This run uses the ASAP7 PDK with modified .lib files. The gates' delay, capacitance and power values were changed, so the results differ from those of the original ASAP7. The other PDK files (.lef, .gds, wire RC) are unchanged.

### config.mk
export PLATFORM = asap7
export DESIGN_NAME = conv1d_par
export DESIGN_NICKNAME = d
export VERILOG_FILES = /design/src/rtl/cnn1d_pkg.sv /design/src/rtl/conv1d_par_mac_lanes.sv /design/src/rtl/conv1d_par.sv
export SDC_FILE = /design/constraint.sdc
export NUM_CORES = 1
export LEC_CHECK = 0
export ABC_AREA = 0
export BUFFER_PORTS_ARGS = -buffer_cell BUFx2_ASAP7_75t_R
export CORE_ASPECT_RATIO = 1.1
export CORE_MARGIN = 2.5
export CORE_UTILIZATION = 60
export CORNER = WC
export DETAILED_ROUTE_END_ITERATION = 8
export GPL_ROUTABILITY_DRIVEN = 0
export PLACE_DENSITY = 0.89
export SLEW_MARGIN = 40
export SYNTH_ARGS = -nofsm -noshare
export SYNTH_HDL_FRONTEND = slang
export SYNTH_SLANG_ARGS = --single-unit
export TNS_END_PERCENT = 100
export WC_NLDM_LIB_FILES = /design/modified/asap7sc7p5t_AO_RVT_SS_nldm_211120.lib /design/modified/asap7sc7p5t_INVBUF_RVT_SS_nldm_220122.lib /design/modified/asap7sc7p5t_OA_RVT_SS_nldm_211120.lib /design/modified/asap7sc7p5t_SIMPLE_RVT_SS_nldm_211120.lib /design/modified/asap7sc7p5t_SEQ_RVT_SS_nldm_220123.lib
### constraint.sdc
# times in ps, capacitances in fF
create_clock -name clk -period 1790 [get_ports clk]
set_clock_uncertainty 10 [all_clocks]
set_input_delay 358 -clock clk [delete_from_list [all_inputs] [get_ports clk]]
set_output_delay 358 -clock clk [all_outputs]
set_load 2 [all_outputs]
### src/rtl/cnn1d_pkg.sv
// Shared types and helpers for the cnn1d convolution cores.
//   pad_mode_t   : causal (zero-prefilled window) or valid (wait for a full window)
//   conv_state_t : IDLE / COMPUTE / FINISH states of the core FSM
//   clog2()      : ceiling log2 usable in parameter expressions
//   sat_trunc()  : fixed-point rescale, bias add and saturation to a DW-bit signed range
package cnn1d_pkg;

    typedef enum logic {
        PAD_CAUSAL = 1'b0,
        PAD_VALID  = 1'b1
    } pad_mode_t;

    typedef enum logic [1:0] {
        IDLE    = 2'd0,
        COMPUTE = 2'd1,
        FINISH  = 2'd2
    } conv_state_t;

    function automatic int clog2(input int value);
        int r;
        r = 0;
        for (int i = 0; i < 31; i++) begin
            if ((1 << i) < value) begin
                r = i + 1;
            end
        end
        return r;
    endfunction

    // Drops FRACTION bits of the product format, adds the bias (already in the
    // data format) and clamps to [-2^(dw-1), 2^(dw-1)-1]. Works on 64-bit
    // values so one helper serves every core width; callers truncate to dw.
    function automatic logic signed [63:0] sat_trunc(
        input logic signed [63:0] acc,
        input int                 frac,
        input logic signed [63:0] bias,
        input int                 dw
    );
        logic signed [63:0] r;
        logic signed [63:0] max_v;
        logic signed [63:0] min_v;
        r     = (acc >>> frac) + bias;
        max_v = (64'sd1 <<< (dw - 1)) - 64'sd1;
        min_v = -(64'sd1 <<< (dw - 1));
        if (r > max_v) begin
            r = max_v;
        end else if (r < min_v) begin
            r = min_v;
        end
        return r;
    endfunction

endpackage

### src/rtl/conv1d_par_mac_lanes.sv
// Combinational multiply/accumulate slice for conv1d_par.
// Each call covers one beat: lane l multiplies tap (beat*NUM_MULTS + l) of the
// window by the matching weight; taps past the end of the filter contribute 0.
// Ports:
//   window  in  FILTER_SIZE x DATA_WIDTH   sample window, [0] newest
//   weights in  FILTER_SIZE x DATA_WIDTH   filter taps, [0] applies to newest
//   beat    in  BEAT_W                     current beat index
//   sum     out ACC_W (signed)             sum of the lane products for this beat
module conv1d_par_mac_lanes
    import cnn1d_pkg::*;
#(
    parameter int DATA_WIDTH  = 12,
    parameter int FILTER_SIZE = 5,
    parameter int NUM_MULTS   = 1,
    parameter int BEATS       = 5,
    parameter int BEAT_W      = 3,
    parameter int ACC_W       = 27
) (
    input  logic [FILTER_SIZE-1:0][DATA_WIDTH-1:0] window,
    input  logic [FILTER_SIZE-1:0][DATA_WIDTH-1:0] weights,
    input  logic [BEAT_W-1:0]                      beat,
    output logic signed [ACC_W-1:0]                sum
);

    // Operands are padded out to a whole number of beats so the last beat's
    // unused lanes see zero instead of needing a separate guard.
    localparam int TOT   = BEATS * NUM_MULTS;
    localparam int IDX_W = (clog2(TOT) < 1) ? 1 : clog2(TOT);

    logic [TOT-1:0][DATA_WIDTH-1:0] win_pad;
    logic [TOT-1:0][DATA_WIDTH-1:0] wgt_pad;
    logic [IDX_W-1:0]               idx;
    logic signed [2*DATA_WIDTH-1:0] prod [NUM_MULTS];

    always_comb begin
        win_pad = '0;
        wgt_pad = '0;
        for (int k = 0; k < FILTER_SIZE; k++) begin
            win_pad[k] = window[k];
            wgt_pad[k] = weights[k];
        end
    end

    always_comb begin
        idx = '0;
        sum = '0;
        for (int l = 0; l < NUM_MULTS; l++) begin
            idx     = IDX_W'(beat) * IDX_W'(NUM_MULTS) + IDX_W'(l);
            prod[l] = $signed(win_pad[idx]) * $signed(wgt_pad[idx]);
            sum     = sum + ACC_W'(prod[l]);
        end
    end

endmodule

### src/rtl/conv1d_par.sv
// 1-D convolution core with NUM_MULTS parallel MAC lanes, configurable stride,
// causal/valid padding, saturating signed output, optional ReLU and a
// synchronous clear for sequence boundaries.
// Ports:
//   clk, rst (async, active low)
//   conv1d_clear_in            sync clear of window and counters
//   conv1d_ready_in  / conv1d_valid_in / conv1d_data_in    sample input stream
//   conv1d_weights, conv1d_bias                            static coefficients
//   conv1d_ready_out / conv1d_valid_out / conv1d_data_out  result stream
//   conv1d_state_dbg           current FSM state
//
// Handshake: a beat transfers on a rising edge where valid and ready are both
// high. The producer holds valid and data stable until that edge; ready may
// depend combinationally on state but never on the same-side valid.
module conv1d_par
    import cnn1d_pkg::*;
#(
    parameter int        DATA_WIDTH  = 12,
    parameter int        FRACTION    = 0,
    parameter int        FILTER_SIZE = 5,
    parameter int        NUM_MULTS   = 1,
    parameter int        STRIDE      = 1,
    parameter pad_mode_t PAD_MODE    = PAD_CAUSAL,
    parameter int        RELU_EN     = 1
) (
    input  logic                                   clk,
    input  logic                                   rst,
    input  logic                                   conv1d_clear_in,
    output logic                                   conv1d_ready_in,
    input  logic                                   conv1d_valid_in,
    input  logic [DATA_WIDTH-1:0]                  conv1d_data_in,
    input  logic [FILTER_SIZE-1:0][DATA_WIDTH-1:0] conv1d_weights,
    input  logic [DATA_WIDTH-1:0]                  conv1d_bias,
    input  logic                                   conv1d_ready_out,
    output logic                                   conv1d_valid_out,
    output logic [DATA_WIDTH-1:0]                  conv1d_data_out,
    output conv_state_t                            conv1d_state_dbg
);

    localparam int BEATS  = (FILTER_SIZE + NUM_MULTS - 1) / NUM_MULTS;
    localparam int ACC_W  = 2 * DATA_WIDTH + clog2(FILTER_SIZE);
    localparam int BEAT_W = (clog2(BEATS) < 1) ? 1 : clog2(BEATS);
    localparam int FILL_W = (clog2(FILTER_SIZE) < 1) ? 1 : clog2(FILTER_SIZE);
    localparam int STR_W  = (clog2(STRIDE) < 1) ? 1 : clog2(STRIDE);

    conv_state_t                            state_q, state_d;
    logic [FILTER_SIZE-1:0][DATA_WIDTH-1:0] win_q, win_d;
    logic [FILL_W-1:0]                      fill_q, fill_d;
    logic [STR_W-1:0]                       stride_q, stride_d;
    logic [BEAT_W-1:0]                      beat_q, beat_d;
    logic signed [ACC_W-1:0]                acc_q, acc_d;
    logic                                   valid_out_q, valid_out_d;
    logic [DATA_WIDTH-1:0]                  data_out_q, data_out_d;

    logic                    accept;
    logic                    eligible;
    logic signed [ACC_W-1:0] lane_sum;
    logic [DATA_WIDTH-1:0]   result;

    conv1d_par_mac_lanes #(
        .DATA_WIDTH (DATA_WIDTH),
        .FILTER_SIZE(FILTER_SIZE),
        .NUM_MULTS  (NUM_MULTS),
        .BEATS      (BEATS),
        .BEAT_W     (BEAT_W),
        .ACC_W      (ACC_W)
    ) u_mac_lanes (
        .window (win_q),
        .weights(conv1d_weights),
        .beat   (beat_q),
        .sum    (lane_sum)
    );

    // rst is folded in so the input port reads not-ready while reset is held.
    assign conv1d_ready_in  = rst && (state_q == IDLE) && !conv1d_clear_in;
    assign accept           = conv1d_valid_in && conv1d_ready_in;
    assign eligible         = (PAD_MODE == PAD_CAUSAL) ||
                              (fill_q >= FILL_W'(FILTER_SIZE - 1));
    assign conv1d_valid_out = valid_out_q;
    assign conv1d_data_out  = data_out_q;
    assign conv1d_state_dbg = state_q;

    // Final result from the finished accumulator.
    always_comb begin
        result = DATA_WIDTH'(sat_trunc(64'(acc_q), FRACTION,
                                       64'($signed(conv1d_bias)), DATA_WIDTH));
        if ((RELU_EN != 0) && result[DATA_WIDTH-1]) begin
            result = '0;
        end
    end

    always_comb begin
        state_d     = state_q;
        win_d       = win_q;
        fill_d      = fill_q;
        stride_d    = stride_q;
        beat_d      = beat_q;
        acc_d       = acc_q;
        valid_out_d = valid_out_q;
        data_out_d  = data_out_q;

        // Output handshake; FINISH may reload in the same cycle below.
        if (valid_out_q && conv1d_ready_out) begin
            valid_out_d = 1'b0;
        end

        if (conv1d_clear_in) begin
            // Sequence boundary: drop any result in progress, keep the one
            // already presented on the output.
            state_d  = IDLE;
            win_d    = '0;
            fill_d   = '0;
            stride_d = '0;
            beat_d   = '0;
            acc_d    = '0;
        end else begin
            case (state_q)
                IDLE: begin
                    if (accept) begin
                        win_d[0] = conv1d_data_in;
                        for (int k = 1; k < FILTER_SIZE; k++) begin
                            win_d[k] = win_q[k-1];
                        end
                        if (fill_q != FILL_W'(FILTER_SIZE - 1)) begin
                            fill_d = fill_q + FILL_W'(1);
                        end
                        if (eligible) begin
                            if (stride_q == '0) begin
                                state_d = COMPUTE;
                                acc_d   = '0;
                                beat_d  = '0;
                            end
                            if (stride_q == STR_W'(STRIDE - 1)) begin
                                stride_d = '0;
                            end else begin
                                stride_d = stride_q + STR_W'(1);
                            end
                        end
                    end
                end
                COMPUTE: begin
                    acc_d = acc_q + lane_sum;
                    if (beat_q == BEAT_W'(BEATS - 1)) begin
                        beat_d  = '0;
                        state_d = FINISH;
                    end else begin
                        beat_d = beat_q + BEAT_W'(1);
                    end
                end
                FINISH: begin
                    if (!valid_out_q || conv1d_ready_out) begin
                        data_out_d  = result;
                        valid_out_d = 1'b1;
                        state_d     = IDLE;
                    end
                end
                default: begin
                    state_d = IDLE;
                end
            endcase
        end
    end

    always_ff @(posedge clk or negedge rst) begin
        if (!rst) begin
            state_q     <= IDLE;
            win_q       <= '0;
            fill_q      <= '0;
            stride_q    <= '0;
            beat_q      <= '0;
            acc_q       <= '0;
            valid_out_q <= 1'b0;
            data_out_q  <= '0;
        end else begin
            state_q     <= state_d;
            win_q       <= win_d;
            fill_q      <= fill_d;
            stride_q    <= stride_d;
            beat_q      <= beat_d;
            acc_q       <= acc_d;
            valid_out_q <= valid_out_d;
            data_out_q  <= data_out_d;
        end
    end

endmodule

### asap7_excerpts/config.mk
# Some lines of asap7/config.mk
# A value set with ?= is a default, which the design's own settings replace.
export DONT_USE_CELLS          = *x1p*_ASAP7* *xp*_ASAP7*
export DONT_USE_CELLS          += SDF* ICG*
export IO_PLACER_H             ?= M4
export IO_PLACER_V             ?= M5
export MIN_ROUTING_LAYER       ?= M2
export MIN_CLK_ROUTING_LAYER   ?= M4
export MAX_ROUTING_LAYER       ?= M7
### asap7_excerpts/tech.lef
# Some lines of asap7/lef/asap7_tech_1x_201209.lef
LAYER M1
  TYPE ROUTING ;
  DIRECTION VERTICAL ;
  PITCH 0.036 ;
  WIDTH 0.018 ;
END M1
LAYER M2
  TYPE ROUTING ;
  DIRECTION HORIZONTAL ;
  WIDTH 0.018 ;
  PITCH 0.045 0.036 ;
END M2
LAYER M3
  TYPE ROUTING ;
  DIRECTION VERTICAL ;
  PITCH 0.036 ;
  WIDTH 0.018 ;
END M3
LAYER M4
  TYPE ROUTING ;
  DIRECTION HORIZONTAL ;
  PITCH 0.048 ;
  WIDTH 0.024 ;
END M4
LAYER M5
  TYPE ROUTING ;
  DIRECTION VERTICAL ;
  PITCH 0.048 ;
  WIDTH 0.024 ;
END M5
LAYER M6
  TYPE ROUTING ;
  DIRECTION HORIZONTAL ;
  PITCH 0.064 ;
  WIDTH 0.032 ;
END M6
LAYER M7
  TYPE ROUTING ;
  DIRECTION VERTICAL ;
  PITCH 0.064 ;
  WIDTH 0.032 ;
  TYPE ROUTING ;
  DIRECTION VERTICAL ;
END M7
# Some lines of asap7/lef/asap7sc7p5t_28_R_1x_220121a.lef
SITE asap7sc7p5t
  CLASS CORE ;
  SIZE 0.054 BY 0.270 ;
END asap7sc7p5t
### asap7_excerpts/setRC.tcl
# Some lines of asap7/setRC.tcl
# kohm/um and fF/um, for estimates until the routed wires are extracted.
set_layer_rc -layer M2 -resistance 4.62311E-02 -capacitance 1.84542E-01
set_layer_rc -layer M3 -resistance 3.63251E-02 -capacitance 1.53955E-01
set_layer_rc -layer M4 -resistance 2.03083E-02 -capacitance 1.89434E-01
set_layer_rc -layer M5 -resistance 1.93005E-02 -capacitance 1.71593E-01
set_layer_rc -layer M6 -resistance 1.18619E-02 -capacitance 1.76146E-01
set_layer_rc -layer M7 -resistance 1.25311E-02 -capacitance 1.47030E-01
set_wire_rc -signal -resistance 3.23151E-02 -capacitance 1.73323E-01
set_wire_rc -clock -resistance 5.13971E-02 -capacitance 1.44549E-01
### asap7_excerpts/modified/cells.lib
/* modified .lib: these are not the original PDK's values */
/* An excerpt, not the whole library; the values are the modified ones that the flow read. It holds,
   for a selection of cell families, the type with the most instances after synthesis of the first
   run. Some cells of the worst setup path after layout of the first run are included. Delay tables
   are given for some arcs of that path, cut to the rows and columns near its slews and loads. Where
   several tables fit an arc's edges, the slowest sets its delay; tables that set no delay on this
   path are left out. The other tables are samples, cut to their first index points. Units and
   nominal conditions, the same in each file, are given once. Other cells, attributes and tables are
   omitted. */
/* /design/modified/asap7sc7p5t_AO_RVT_SS_nldm_211120.lib (modified) */
library (asap7sc7p5t_AO_RVT_SS_nldm_211120) {
  delay_model : table_lookup;
  capacitive_load_unit (1,ff);
  leakage_power_unit : "1pW";
  time_unit : "1ps";
  voltage_unit : "1V";
  nom_voltage : 0.63;
  lu_table_template (delay_template_7x7_x1) {
    variable_1 : input_net_transition;
    variable_2 : total_output_net_capacitance;
  }
  cell (AO21x1_ASAP7_75t_R) {
    area : 0.08748;
    leakage_power () {
      value : 861.608;
    }
    pin (Y) {
      direction : output;
      function : "(A1 * A2) + (B)";
    }
    pin (A1) {
      direction : input;
      capacitance : 0.473346;
    }
    pin (A2) {
      direction : input;
      capacitance : 0.485992;
    }
    pin (B) {
      direction : input;
      capacitance : 0.48681;
    }
  }
  cell (AOI221x1_ASAP7_75t_R) {
    area : 0.20412;
    pin (Y) {
      direction : output;
      function : "(!A1 * !B1 * !C) + (!A1 * !B2 * !C) + (!A2 * !B1 * !C) + (!A2 * !B2 * !C)";
      timing () {
        related_pin : "B2";
        timing_sense : negative_unate;
        timing_type : combinational;
        when : "(A1 * !A2 * B1 * !C)";
        cell_fall (delay_template_7x7_x1) {
          index_1 ("20, 40");
          index_2 ("1.44, 2.88");
          values ( \
            "27.868, 40.375", \
            "32.9435, 45.5013" \
          );
        }
      }
    }
    pin (A1) {
      direction : input;
      capacitance : 0.755212;
    }
    pin (A2) {
      direction : input;
      capacitance : 0.71367;
    }
    pin (B1) {
      direction : input;
      capacitance : 0.756363;
    }
    pin (B2) {
      direction : input;
      capacitance : 0.719654;
    }
    pin (C) {
      direction : input;
      capacitance : 0.751291;
    }
  }
}
/* /design/modified/asap7sc7p5t_INVBUF_RVT_SS_nldm_220122.lib (modified) */
library (asap7sc7p5t_INVBUF_RVT_SS_nldm_211120) {
  lu_table_template (delay_template_7x7_x1) {
    variable_1 : input_net_transition;
    variable_2 : total_output_net_capacitance;
  }
  cell (BUFx2_ASAP7_75t_R) {
    area : 0.0729;
    leakage_power () {
      value : 1433.28;
    }
    pin (Y) {
      direction : output;
      function : "A";
      timing () {
        related_pin : "A";
        timing_sense : positive_unate;
        timing_type : combinational;
        cell_fall (delay_template_7x7_x1) {
          index_1 ("5, 10");
          index_2 ("1.44, 2.88");
          values ( \
            "22.1522, 25.8698", \
            "23.4738, 27.1795" \
          );
        }
      }
    }
    pin (A) {
      direction : input;
      capacitance : 0.521695;
    }
  }
  cell (INVx1_ASAP7_75t_R) {
    area : 0.04374;
    leakage_power () {
      value : 466.724;
    }
    pin (Y) {
      direction : output;
      function : "!A";
      timing () {
        related_pin : "A";
        timing_sense : negative_unate;
        timing_type : combinational;
        cell_rise (delay_template_7x7_x1) {
          index_1 ("20, 40, 80, 160");
          index_2 ("1.44, 2.88, 5.76");
          values ( \
            "15.2219, 22.2799, 36.2546", \
            "20.3879, 28.0484, 42.0636", \
            "27.3611, 37.9422, 53.6093", \
            "36.3744, 51.1591, 73.1278" \
          );
        }
      }
    }
    pin (A) {
      direction : input;
      capacitance : 0.613492;
    }
  }
}
/* /design/modified/asap7sc7p5t_OA_RVT_SS_nldm_211120.lib (modified) */
library (asap7sc7p5t_OA_RVT_SS_nldm_211120) {
  lu_table_template (delay_template_7x7_x1) {
    variable_1 : input_net_transition;
    variable_2 : total_output_net_capacitance;
  }
  cell (OA211x2_ASAP7_75t_R) {
    area : 0.11664;
    leakage_power () {
      value : 1324.38;
    }
    pin (Y) {
      direction : output;
      function : "(A1 * B * C) + (A2 * B * C)";
      timing () {
        related_pin : "B";
        timing_sense : positive_unate;
        timing_type : combinational;
        when : "(A1 * A2 * C)";
        cell_fall (delay_template_7x7_x1) {
          index_1 ("10, 20");
          index_2 ("1.44, 2.88");
          values ( \
            "52.7378, 58.7764", \
            "55.8444, 61.8804" \
          );
        }
      }
    }
    pin (A1) {
      direction : input;
      capacitance : 0.447993;
    }
    pin (A2) {
      direction : input;
      capacitance : 0.476589;
    }
    pin (B) {
      direction : input;
      capacitance : 0.361293;
    }
    pin (C) {
      direction : input;
      capacitance : 0.371404;
    }
  }
}
/* /design/modified/asap7sc7p5t_SIMPLE_RVT_SS_nldm_211120.lib (modified) */
library (asap7sc7p5t_SIMPLE_RVT_SS_nldm_211120) {
  lu_table_template (delay_template_7x7_x1) {
    variable_1 : input_net_transition;
    variable_2 : total_output_net_capacitance;
  }
  power_lut_template (power_template_7x7_x1) {
    variable_1 : input_transition_time;
    variable_2 : total_output_net_capacitance;
  }
  cell (AND2x2_ASAP7_75t_R) {
    area : 0.08748;
    leakage_power () {
      value : 993.722;
    }
    pin (Y) {
      direction : output;
      function : "(A * B)";
      timing () {
        related_pin : "B";
        timing_sense : positive_unate;
        timing_type : combinational;
        cell_fall (delay_template_7x7_x1) {
          index_1 ("5, 10");
          index_2 ("1.44, 2.88, 5.76");
          values ( \
            "29.6191, 34.5205, 42.7598", \
            "31.3387, 36.2301, 44.5086" \
          );
        }
      }
    }
    pin (A) {
      direction : input;
      capacitance : 0.384847;
    }
    pin (B) {
      direction : input;
      capacitance : 0.421734;
    }
  }
  cell (FAx1_ASAP7_75t_R) {
    area : 0.20412;
    leakage_power () {
      value : 2040.59;
    }
    pin (CON) {
      direction : output;
      function : "(!A * !B) + (!A * !CI) + (!B * !CI)";
      internal_power () {
        related_pin : "CI";
        when : "(!A * B)";
        rise_power (power_template_7x7_x1) {
          index_1 ("5, 10");
          index_2 ("0.72, 1.44");
          values ( \
            "0.196837, 0.197538", \
            "0.195637, 0.196848" \
          );
        }
      }
    }
    pin (SN) {
      direction : output;
      function : "(A * B * !CI) + (A * !B * CI) + (!A * B * CI) + (!A * !B * !CI)";
      timing () {
        related_pin : "A";
        timing_sense : non_unate;
        timing_type : combinational;
        cell_fall (delay_template_7x7_x1) {
          index_1 ("20, 40, 80, 160");
          index_2 ("1.44, 2.88");
          values ( \
            "78.3085, 119", \
            "83.1842, 123.889", \
            "92.1777, 133.224", \
            "107.308, 150.498" \
          );
        }
      }
    }
    pin (A) {
      direction : input;
      capacitance : 1.63098;
    }
    pin (B) {
      direction : input;
      capacitance : 1.78458;
    }
    pin (CI) {
      direction : input;
      capacitance : 1.35422;
    }
  }
  cell (NAND2x1_ASAP7_75t_R) {
    area : 0.08748;
    leakage_power () {
      value : 397.761;
    }
    pin (Y) {
      direction : output;
      function : "(!A) + (!B)";
      timing () {
        related_pin : "A";
        timing_sense : negative_unate;
        timing_type : combinational;
        cell_rise (delay_template_7x7_x1) {
          index_1 ("20, 40");
          index_2 ("0.72, 1.44, 2.88, 5.76");
          values ( \
            "24.3866, 30.145, 41.4383, 63.7616", \
            "32.4568, 39.0515, 50.5409, 72.4234" \
          );
        }
      }
    }
    pin (A) {
      direction : input;
      capacitance : 0.804662;
    }
    pin (B) {
      direction : input;
      capacitance : 0.804266;
    }
  }
  cell (NOR2x1_ASAP7_75t_R) {
    area : 0.08748;
    leakage_power () {
      value : 486.911;
    }
    pin (Y) {
      direction : output;
      function : "(!A * !B)";
      timing () {
        related_pin : "A";
        timing_sense : negative_unate;
        timing_type : combinational;
        cell_rise (delay_template_7x7_x1) {
          index_1 ("5, 10");
          index_2 ("0.72, 1.44, 2.88");
          values ( \
            "10.3191, 13.7602, 20.5672", \
            "11.5268, 14.9934, 21.8284" \
          );
        }
      }
    }
    pin (A) {
      direction : input;
      capacitance : 0.752164;
    }
    pin (B) {
      direction : input;
      capacitance : 0.764523;
    }
  }
  cell (OR2x2_ASAP7_75t_R) {
    area : 0.08748;
    leakage_power () {
      value : 1481.14;
    }
    pin (Y) {
      direction : output;
      function : "(A) + (B)";
      timing () {
        related_pin : "B";
        timing_sense : positive_unate;
        timing_type : combinational;
        cell_fall (delay_template_7x7_x1) {
          index_1 ("10, 20");
          index_2 ("1.44, 2.88");
          values ( \
            "28.7774, 32.955", \
            "31.0359, 35.2234" \
          );
        }
      }
    }
    pin (A) {
      direction : input;
      capacitance : 0.392618;
    }
    pin (B) {
      direction : input;
      capacitance : 0.404061;
    }
  }
  cell (TIEHIx1_ASAP7_75t_R) {
    area : 0.04374;
    leakage_power () {
      value : 0.620686;
    }
    pin (H) {
      direction : output;
      function : "1";
    }
  }
  cell (XNOR2x2_ASAP7_75t_R) {
    area : 0.16038;
    leakage_power () {
      value : 1246.38;
    }
    pin (Y) {
      direction : output;
      function : "(A * B) + (!A * !B)";
      timing () {
        related_pin : "B";
        timing_sense : negative_unate;
        timing_type : combinational;
        when : "!A";
        cell_fall (delay_template_7x7_x1) {
          index_1 ("20, 40");
          index_2 ("1.44, 2.88");
          values ( \
            "39.7256, 43.7001", \
            "43.5694, 47.5505" \
          );
        }
      }
      internal_power () {
        related_pin : "B";
        when : "!A";
        rise_power (power_template_7x7_x1) {
          index_1 ("5, 10");
          index_2 ("1.44, 2.88, 5.76");
          values ( \
            "0.311224, 0.315665, 0.319963", \
            "0.308377, 0.312723, 0.317038" \
          );
        }
      }
    }
    pin (A) {
      direction : input;
      capacitance : 0.920235;
    }
    pin (B) {
      direction : input;
      capacitance : 0.875967;
    }
  }
}
/* /design/modified/asap7sc7p5t_SEQ_RVT_SS_nldm_220123.lib (modified) */
library (asap7sc7p5t_SEQ_RVT_SS_nldm_220123) {
  lu_table_template (delay_template_7x7) {
    variable_1 : input_net_transition;
    variable_2 : total_output_net_capacitance;
  }
  power_lut_template (passive_power_template_7x1) {
    variable_1 : input_transition_time;
  }
  cell (DFFASRHQNx1_ASAP7_75t_R) {
    area : 0.37908;
    leakage_power () {
      value : 1922.11;
    }
    pin (QN) {
      direction : output;
      function : "IQN";
      timing () {
        related_pin : "CLK";
        timing_sense : non_unate;
        timing_type : rising_edge;
        cell_rise (delay_template_7x7) {
          index_1 ("5, 10, 20");
          index_2 ("0.72, 1.44, 2.88");
          values ( \
            "76.1652, 84.3773, 97.9946", \
            "78.0256, 86.2526, 99.866", \
            "81.7811, 90.0159, 103.631" \
          );
        }
      }
    }
    pin (CLK) {
      direction : input;
      capacitance : 0.360205;
      internal_power () {
        when : "(!D * !RESETN * !SETN * !QN)";
        rise_power (passive_power_template_7x1) {
          index_1 ("5, 10");
          values ( \
            "0.167692, 0.16645" \
          );
        }
      }
    }
    pin (D) {
      direction : input;
      capacitance : 0.438083;
    }
    pin (RESETN) {
      direction : input;
      capacitance : 0.584341;
    }
    pin (SETN) {
      direction : input;
      capacitance : 0.85192;
    }
    ff (IQN,IQNN) {
      clear : "!SETN";
      clocked_on : "CLK";
      next_state : "!D";
      preset : "!RESETN";
    }
  }
}
Results with the modified .lib:
==> The excerpt's cells in the synthesized netlist of the first run <==
{ "synth_cells_by_type": {"columns": ["cell_type", "n", "total_area_um2"], "rows": [
  ["INVx1", 288, 12.597],
  ["BUFx2", 214, 15.601],
  ["FAx1", 147, 30.006],
  ["OA211x2", 112, 13.064],
  ["XNOR2x2", 110, 17.642],
  ["AO21x1", 107, 9.360],
  ["DFFASRHQNx1", 104, 39.424],
  ["NOR2x1", 95, 8.311],
  ["OR2x2", 95, 8.311],
  ["NAND2x1", 85, 7.436],
  ["AND2x2", 60, 5.249],
  ["AOI221x1", 1, 0.204],
  ["TIEHIx1", 1, 0.044],
  ["other types (34)", 337, 41.363],
  ["total", 1756, 208.611]
]} }

==> Worst setup path after layout of the first run, arc by arc <==
Loads are pin plus wire capacitance. Wire resistance can move a delay away from a plain table lookup.
{ "layout_launch": {"path_type": "input-to-reg", "port_arrival_ps": 358.0} }
{ "layout_path_arcs": {"columns": ["cell_type", "pins", "edge_in_out", "input_wire_delay_ps", "input_slew_ps", "fanout", "load_cap_fF", "arc_delay_ps"], "rows": [
  ["BUFx2", "A->Y", "fall->fall", 0.1, 0.2, 1, 0.61, 18.7],
  ["AND2x2", "B->Y", "fall->fall", 0.1, 8.7, 1, 0.55, 27.9],
  ["AO21x1", "B->Y", "fall->fall", 0.0, 15.8, 1, 0.54, 31.7],
  ["OR2x2", "B->Y", "fall->fall", 0.0, 16.1, 1, 0.50, 27.4],
  ["OA211x2", "B->Y", "fall->fall", 0.1, 11.8, 1, 0.72, 50.3],
  ["AO21x1", "B->Y", "fall->fall", 0.1, 21.9, 2, 1.61, 39.6],
  ["NAND2x1", "A->Y", "fall->rise", 0.2, 25.7, 1, 1.65, 34.3],
  ["FAx1", "A->SN", "rise->fall", 0.0, 52.1, 1, 2.55, 116.3],
  ["FAx1", "B->CON", "fall->rise", 0.5, 116.5, 1, 0.70, 54.7],
  ["FAx1", "CON->SN", "rise->fall", 0.0, 70.6, 1, 0.80, 28.8],
  ["INVx1", "A->Y", "fall->rise", 0.1, 47.7, 1, 1.87, 24.1],
  ["FAx1", "B->SN", "rise->fall", 0.1, 29.8, 1, 0.65, 57.3],
  ["[... 6 more ...]", null, null, null, null, null, null, null],
  ["XOR2x2", "A->Y", "fall->rise", 0.2, 108.4, 4, 3.62, 57.1],
  ["AND2x2", "B->Y", "rise->rise", 0.4, 26.4, 2, 1.78, 37.7],
  ["NAND2x1", "A->Y", "rise->fall", 0.1, 21.8, 1, 0.80, 18.4],
  ["INVx1", "A->Y", "fall->rise", 0.1, 27.2, 3, 2.45, 22.1],
  ["AOI221x1", "B2->Y", "rise->fall", 0.2, 31.9, 2, 2.05, 36.1],
  ["OA211x2", "C->Y", "fall->fall", 0.3, 55.5, 3, 2.35, 75.0],
  ["OA31x2", "A2->Y", "fall->fall", 0.2, 28.3, 2, 1.72, 41.4],
  ["OA22x2", "B2->Y", "fall->fall", 0.1, 21.3, 2, 1.71, 43.8],
  ["OA22x2", "B2->Y", "fall->fall", 0.1, 19.5, 3, 3.36, 49.0],
  ["OAI22x1", "A1->Y", "fall->rise", 0.4, 28.1, 1, 1.13, 22.9],
  ["XNOR2x2", "B->Y", "rise->fall", 0.1, 33.6, 1, 1.09, 41.4],
  ["OAI22x1", "B2->Y", "fall->rise", 0.1, 12.0, 1, 0.60, 18.2]
]} }
{ "layout_path_end": {"t_arrival_ps": 1655.9, "required_ps": 1821.3, "path_slack_ps": 165.3} }

Results with the modified .lib:
==> results.sh, run 1 <==
export IMPL_syn_avg_cell_area_um2=0.119
export IMPL_fin_crit_ps=1625
export IMPL_grt_use_total=0.0863
export IMPL_rsz0062_at_grt="no"
export IMPL_areaGrowthSynthToFinish_pct=2.84
export IMPL_holdBufCountCts=0
export IMPL_hold_viol_final=0
export IMPL_syn_area_um2=209
export IMPL_yosysSeqAreaShare=0.189
export IMPL_final_common_cell="INVx1"
export IMPL_tns_ps=0
export IMPL_drc=0
export IMPL_n_antenna_cell=0
export IMPL_required_ps=1821
export IMPL_path_max_fanout=4
export IMPL_ant_nets=0
export IMPL_viasPerCell=7.30
export IMPL_regToRegSetupSlack_ps=189
export IMPL_die_y_um=24.6
export IMPL_wl_per_cell_um=2.09
export IMPL_drv_cap=0
export IMPL_postCtsSetupRepairBufs=0
export IMPL_max_freq_ghz=0.616
export IMPL_synth_cell_types=47
export IMPL_hold_class="register to register"
export IMPL_h_tree_depth=3
export IMPL_setup_violations_final=0
export IMPL_slowest_stage="FAx1"
export IMPL_die_w_um=22.8
export IMPL_first_iter_violations=423
export IMPL_endpoint_kind="register"
export IMPL_cts_resized=0
export IMPL_core_area_um2=340
export IMPL_syn_instance_count=1756
export IMPL_pin_count=105
export IMPL_grt_pass1_wl_um=6510
export IMPL_clk_path_buf_depth=2
export IMPL_max_stage_delay_ps=116
export IMPL_cp_arrival_ps=1656
export IMPL_synth_ff_type="DFFASRHQNx1"
export IMPL_clk_pin_slew_ps=42
export IMPL_synth_async_reset_ratio=1.00
export IMPL_whs_path_depth=1
export IMPL_synth_warnings=1
export IMPL_final_period_utilization=0.908
export IMPL_dp_hpwl_um=3280
export IMPL_cts_buffers=9
export IMPL_grt_overflow=0
export IMPL_clock_latency_ps=82
export IMPL_slew_headroom=0.430
export IMPL_timing_rr_start="beat_q[1]"
export IMPL_path_class="input port to register"
export IMPL_drive_gt1_frac=0.363
export IMPL_cts_root_buf="BUFx4"
export IMPL_drt_pass1_iterations=4
export IMPL_holdPathEnd="acc_q[2]"
export IMPL_worstMarginPinSlew_ps=182
export IMPL_path_common_cell="FAx1"
export IMPL_slew_violations=0
export IMPL_final_nets=2020
export IMPL_rows=71
export IMPL_min_from="acc_q[2]"
export IMPL_r2r_cells=27
export IMPL_first_global_vias=13300
export IMPL_routed_wl_um=4030
export IMPL_cts_sinks=104
export IMPL_portBuffers=103
export IMPL_regToRegEndpoint="acc_q[25]"
export IMPL_cts_tree="built"
export IMPL_grt_max_degree=73
export IMPL_cp_start_kind="input port"
export IMPL_ys_ff_latch=104
export IMPL_start_util=0.614
export IMPL_vias=14100
export IMPL_status="finished, final reports clean"
export IMPL_layout_common_cells="INVx1 (288), FAx1 (147), BUFx2 (117)"
export IMPL_dieArea_um2=559
[synthesized netlist by cell type (38+ instances only)]
master / count / area [um^2]
AND2x2: 60 / 5.25
OR2x2: 95 / 8.31
DFFASRHQNx1: 104 / 39.4
OR3x1: 39 / 3.41
XOR2x2: 45 / 7.22
NOR2x1: 95 / 8.31
BUFx2: 214 / 15.6
OA211x2: 112 / 13.1
AO21x1: 107 / 9.36
OAI21x1: 38 / 4.43
NAND2x1: 85 / 7.44
XNOR2x2: 110 / 17.6
INVx1: 288 / 12.6
FAx1: 147 / 30.0
[state kept, by name, indices dropped and copies added (netlist names)]
name,cells
conv1d_valid_out,1
conv1d_data_out,11
acc_q,27
conv1d_state_dbg,2
win_q,60
beat_q,3
[layer usage]
metal	wire [um]	global-route usage	up-vias
M7	0	0	-
M1	-	-	5119
M3	2140	0.187	990
M4	537	0.0278	75
M6	0	0	0
M5	91	0.0154	2
M2	1260	0.187	7915
[stage by stage]
stage / setup slack (ps) / hold slack, ps / instances / cell area, um^2 / util
5_1_grt: 135 / 75.1 / 1931 / 215 / 0.632
3_5_place_dp: 85.3 / 73.4 / 1909 / 211 / 0.621
2_1_floorplan: 167 / 69.2 / 1859 / 213 / -
6_report: 165 / 73.3 / 1931 / 215 / 0.632
4_1_cts: 172 / 72.9 / 1925 / 213 / 0.629
3_3_place_gp: 106 / 72.2 / 1905 / 210 / 0.618
[critical path, delay by kind of cell]
family,cells,cell delay (ps)
xor+xnor,2,98
buf+inv,5,112
fa+ha+maj,6,530
simple gates,5,146
compound gates,10,408
[final cells by class]
cell class	instances	area [um^2]
Fill cell	1613	125
Inverter	289	12.7
Sequential cell	104	39.4
Timing Repair Buffer	133	11.0
Clock inverter	7	1.65
Multi-Input combinational cell	1142	140
Tie cell	105	4.59
Tap cell	142	4.14
Clock buffer	9	0.919
[cells by family after synthesis]
group | Yosys count | share of synthesized area
flops | 104 | 0.189
buf+inv | 508 | 0.139
simple gates | 441 | 0.190
xor+xnor | 160 | 0.123
fa+ha+maj | 174 | 0.161
compound gates | 367 | 0.197
other cells | 2 | 0.000419
[how the worst max path moves through the flow]
| stage | slack, ps | cells after the start | start | endpoint |
|---|---|---|---|---|
| final | 165 | 28 | conv1d_weights[23] | acc_q[25] |
| after global routing | 135 | 29 | conv1d_weights[14] | acc_q[25] |
| after CTS | 172 | 28 | conv1d_weights[23] | acc_q[25] |
| after detailed placement | 85 | 28 | conv1d_weights[23] | acc_q[25] |
| after global placement | 106 | 28 | conv1d_weights[23] | acc_q[23] |
| after floorplan | 167 | 29 | conv1d_weights[21] | acc_q[25] |
Power of run 1 is left out: the tool's default activity adds up to more than one toggle a clock period on the data nets, which glitch-free logic cannot reach.
==> run 2, diff against run 1 <==
--- a/config.mk
+++ b/config.mk
@@ -14,6 +14,7 @@
 export DETAILED_ROUTE_END_ITERATION = 8
 export GPL_ROUTABILITY_DRIVEN = 0
 export PLACE_DENSITY = 0.89
+export RECOVER_POWER = 100
 export SLEW_MARGIN = 40
 export SYNTH_ARGS = -nofsm -noshare
 export SYNTH_HDL_FRONTEND = slang
Results with the modified .lib:
==> run 2 against run 1 <==
Non-clock buffer count did not move. Sequential cell count did not move. Fmax barely moved. Critical path type unchanged. Largest cell class unchanged.
==> results.sh, run 2 (same netlist as run 1, synthesis figures left out) <==
export IMPL_drt_pass1_iterations=4
export IMPL_portBuffers=103
export IMPL_setup_violations_final=0
export IMPL_h_tree_depth=3
export IMPL_fin_crit_ps=1625
export IMPL_cts_buffers=9
export IMPL_wl_per_cell_um=2.09
export IMPL_grt_max_degree=73
export IMPL_pin_count=105
export IMPL_rsz0062_at_grt="no"
export IMPL_areaGrowthSynthToFinish_pct=2.50
export IMPL_required_ps=1820
export IMPL_path_max_fanout=4
export IMPL_cts_resized=0
export IMPL_path_class="input port to register"
export IMPL_fillCellCount=1618
export IMPL_postCtsSetupRepairBufs=0
export IMPL_first_global_vias=13300
export IMPL_drive_gt1_frac=0.363
export IMPL_final_nets=2020
export IMPL_slowest_stage="FAx1"
export IMPL_first_iter_violations=470
export IMPL_cts_root_buf="BUFx4"
export IMPL_grt_pass1_wl_um=6510
export IMPL_routed_wl_um=4040
export IMPL_drc=0
export IMPL_clk_pin_slew_ps=42
export IMPL_grt_overflow=0
export IMPL_max_freq_ghz=0.615
export IMPL_tns_ps=0
export IMPL_core_area_um2=340
export IMPL_worst_hold_slack_ps=73.4
export IMPL_placed_cells=1909
export IMPL_cp_start_kind="input port"
export IMPL_die_y_um=24.6
export IMPL_status="finished, final reports clean"
export IMPL_drv_cap=0
export IMPL_endpoint_kind="register"
export IMPL_hold_viol_final=0
export IMPL_cp_arrival_ps=1655
export IMPL_start_util=0.614
export IMPL_max_stage_delay_ps=116
export IMPL_path_common_cell="FAx1"
export IMPL_n_antenna_cell=0
export IMPL_holdBufCountCts=0
export IMPL_regMostFlops="win_q"
export IMPL_hold_class="register to register"
export IMPL_slew_headroom=0.279
export IMPL_clk_path_buf_depth=2
export IMPL_final_common_cell="INVx1"
export IMPL_final_cells=1931
export IMPL_clock_latency_ps=85
export IMPL_vias=14100
export IMPL_cts_sinks=104
export IMPL_viasPerCell=7.31
export IMPL_dp_hpwl_um=3280
export IMPL_final_period_utilization=0.908
export IMPL_cts_tree="built"
export IMPL_largest_register_ffs=60
export IMPL_grt_use_total=0.0863
export IMPL_final_core_util=0.630
export IMPL_slew_violations=0
export IMPL_layout_common_cells="INVx1 (288), FAx1 (147), BUFx2 (125)"
export IMPL_dieArea_um2=559
export IMPL_rows=71
export IMPL_die_w_um=22.8
export IMPL_worstMarginPinSlew_ps=231
export IMPL_ant_nets=0
## run 2: final cells by class
type                            instances  area [um^2]  share of cell area
Clock buffer                            9        0.919             0.00430
Clock inverter                          7         1.65             0.00770
Tap cell                              142         4.14              0.0194
Sequential cell                       104         39.4               0.184
Inverter                              289         12.7              0.0592
Tie cell                              105         4.59              0.0215
Timing Repair Buffer                  133         10.3              0.0483
Multi-Input combinational cell       1142          140               0.655
## run 2: final timing paths
check / endpoint / depth (start not counted) / startpoint / slack, ps
setup / recovery: acc_q[25] / 28 / conv1d_weights[23] / 165
hold / removal: acc_q[2] / 1 / acc_q[2] / 73
setup reg to reg: acc_q[25] / 27 / beat_q[1] / 194
hold reg to reg: acc_q[2] / 1 / acc_q[2] / 73
max in group asynchronous: acc_q[22] / 5 / rst / 1212
min in group asynchronous: win_q[32] / 1 / rst / 244
## run 2: critical path: cells and delay by family
kind            cells  cell delay, ps
simple gates        5             146
buf+inv             5             111
xor+xnor            2              99
compound gates     10             409
fa+ha+maj           6             528
## run 2: metrics by stage
step | cell area (um^2) | setup slack (ps)
after CTS | 213 | 172
after floorplan | 213 | 167
after global placement | 210 | 106
after detailed placement | 211 | 85.3
final | 214 | 165
after global routing | 214 | 134
## run 2: layer usage
layer | GRT usage | routed length, um
M3 | 0.187 | 2150
M6 | 0 | 0
M7 | 0 | 1
M5 | 0.0154 | 91
M2 | 0.187 | 1260
M4 | 0.0278 | 528
Power of run 2 is left out for the same reason.
==> run 3, diff against run 2 <==
--- a/config.mk
+++ b/config.mk
@@ -13,6 +13,7 @@
 export CORNER = WC
 export DETAILED_ROUTE_END_ITERATION = 8
 export GPL_ROUTABILITY_DRIVEN = 0
+export MAX_ROUTING_LAYER = M5
 export PLACE_DENSITY = 0.89
 export RECOVER_POWER = 100
 export SLEW_MARGIN = 40
Results with the modified .lib:
==> run 3 against run 2 <==
First-iteration DRC count is 25% lower. Worst setup slack better by 7.0 ps. Routed wire length fell by 0.20%. Sequential share of layout area hardly changed. Global-route usage increased by 2.7 points. Utilization grew 0.052 points. Cell count up 0.10%. Register-to-register slack gained 13 ps. Sequential cell count unchanged. Worst hold slack worse by 0.70 ps. Non-clock buffer count grew 2. Die area is the same.
==> results.sh, run 3 (same netlist as run 1, synthesis figures left out) <==
export IMPL_status="finished, final reports clean"
export IMPL_core_area_um2=340
export IMPL_hold_viol_final=0
export IMPL_final_nets=2022
export IMPL_cp_top_family="adder cells"
export IMPL_finalWorstSetupSlack_ps=172
export IMPL_max_stage_delay_ps=116
export IMPL_cp_arrival_ps=1648
export IMPL_grt_overflow=0
export IMPL_vias=14100
export IMPL_regToRegSetupSlack_ps=206
export IMPL_fillCellCount=1582
export IMPL_drt_pass1_iterations=5
export IMPL_regMostFlops="win_q"
export IMPL_clk_path_buf_depth=2
export IMPL_dp_hpwl_um=3280
export IMPL_path_class="input port to register"
export IMPL_grt_max_degree=73
export IMPL_die_y_um=24.6
export IMPL_cts_buffers=9
export IMPL_worstMarginPinSlew_ps=232
export IMPL_wl_per_cell_um=2.08
export IMPL_drv_cap=0
export IMPL_hold_class="register to register"
export IMPL_ant_nets=0
export IMPL_areaGrowthSynthToFinish_pct=2.59
export IMPL_tns_ps=0
export IMPL_regToRegEndpoint="acc_q[25]"
export IMPL_worstSetupPathDepth=28
export IMPL_drive_gt1_frac=0.363
export IMPL_portBuffers=103
export IMPL_clk_pin_slew_ps=41
export IMPL_cts_sinks=104
export IMPL_endpoint_kind="register"
export IMPL_pin_count=105
export IMPL_slew_violations=0
export IMPL_grt_use_total=0.114
export IMPL_dieArea_um2=559
export IMPL_cts_root_buf="BUFx4"
export IMPL_first_global_vias=13400
export IMPL_h_tree_depth=3
export IMPL_place_ws_ps=86.7
export IMPL_slowest_stage="FAx1"
export IMPL_whs_path_depth=1
export IMPL_final_period_utilization=0.904
export IMPL_startpoint="conv1d_weights[23]"
export IMPL_viasPerCell=7.28
export IMPL_clock_latency_ps=83
export IMPL_die_w_um=22.8
export IMPL_cts_tree="built"
export IMPL_timing_rr_start="beat_q[1]"
export IMPL_cp_start_kind="input port"
export IMPL_path_common_cell="FAx1"
export IMPL_path_max_fanout=4
export IMPL_required_ps=1819
export IMPL_layout_common_cells="INVx1 (288), FAx1 (147), BUFx2 (125)"
export IMPL_routed_wl_um=4030
export IMPL_largest_register_ffs=60
export IMPL_final_common_cell="INVx1"
export IMPL_start_util=0.614
export IMPL_setup_violations_final=0
export IMPL_r2r_cells=27
export IMPL_grt_pass1_wl_um=6590
export IMPL_fin_crit_ps=1618
export IMPL_endpoint="acc_q[25]"
export IMPL_max_freq_ghz=0.618
export IMPL_cts_resized=0
export IMPL_rows=71
export IMPL_crit_buf_inv=5
export IMPL_rsz0062_at_grt="no"
export IMPL_postCtsSetupRepairBufs=0
export IMPL_n_antenna_cell=0
export IMPL_drc=0
export IMPL_holdBufCountCts=0
export IMPL_first_iter_violations=354
export IMPL_slew_headroom=0.274
## run 3: how the worst min path moves through the flow
stage / start / end / slack, ps
2_1_floorplan: acc_q[2] / acc_q[2] / 69
3_3_place_gp: acc_q[2] / acc_q[2] / 72
3_5_place_dp: acc_q[2] / acc_q[2] / 73
4_1_cts: acc_q[2] / acc_q[2] / 73
5_1_grt: acc_q[2] / acc_q[2] / 75
6_report: acc_q[2] / acc_q[2] / 73
## run 3: layout make-up
type	instances	area [um^2]	share of cell area
Tie cell	105	4.59	0.0215
Tap cell	142	4.14	0.0193
Clock inverter	7	1.65	0.00770
Multi-Input combinational cell	1142	140	0.655
Inverter	289	12.7	0.0591
Clock buffer	9	0.919	0.00429
Timing Repair Buffer	135	10.5	0.0491
Sequential cell	104	39.4	0.184
## run 3: worst reg2reg max path: stages (launching register included)
cell and delay, ps:
DFFASRHQNx1 143, BUFx6f 64, NAND2x1 58, OA211x2 61, AO21x1 40, AOI21x1 68, OR2x2 50, FAx1 107
FAx1 84, INVx1 25, FAx1 60, INVx1 24, FAx1 54, INVx1 22, FAx1 101, FAx1 116
XOR2x2 56, AND2x2 37, NAND2x1 18, INVx1 22, AOI221x1 33, OA211x2 73, OA31x2 42, OA22x2 44
OA22x2 49, OAI22x1 23, XNOR2x2 41, OAI22x1 19
## run 3: metal layers
layer  up-vias  GRT usage  routed length (um)
M1        5127          -                   -
M2        7943      0.189                1260
M3         933      0.190                2160
M4          64     0.0274                 516
M5           0     0.0138                  85
M6           0          -                   0
M7           -          -                   0
## run 3: through the flow
step / utilization / hold slack (ps) / instance area (um^2) / std cells
6_report: 0.630 / 72.7 / 214 / 1933
5_1_grt: 0.630 / 75.1 / 214 / 1933
4_1_cts: 0.629 / 72.8 / 213 / 1925
3_5_place_dp: 0.621 / 73.4 / 211 / 1909
3_3_place_gp: 0.618 / 72.2 / 210 / 1905
2_1_floorplan: - / 69.2 / 213 / 1859
Power of run 3 is left out for the same reason.
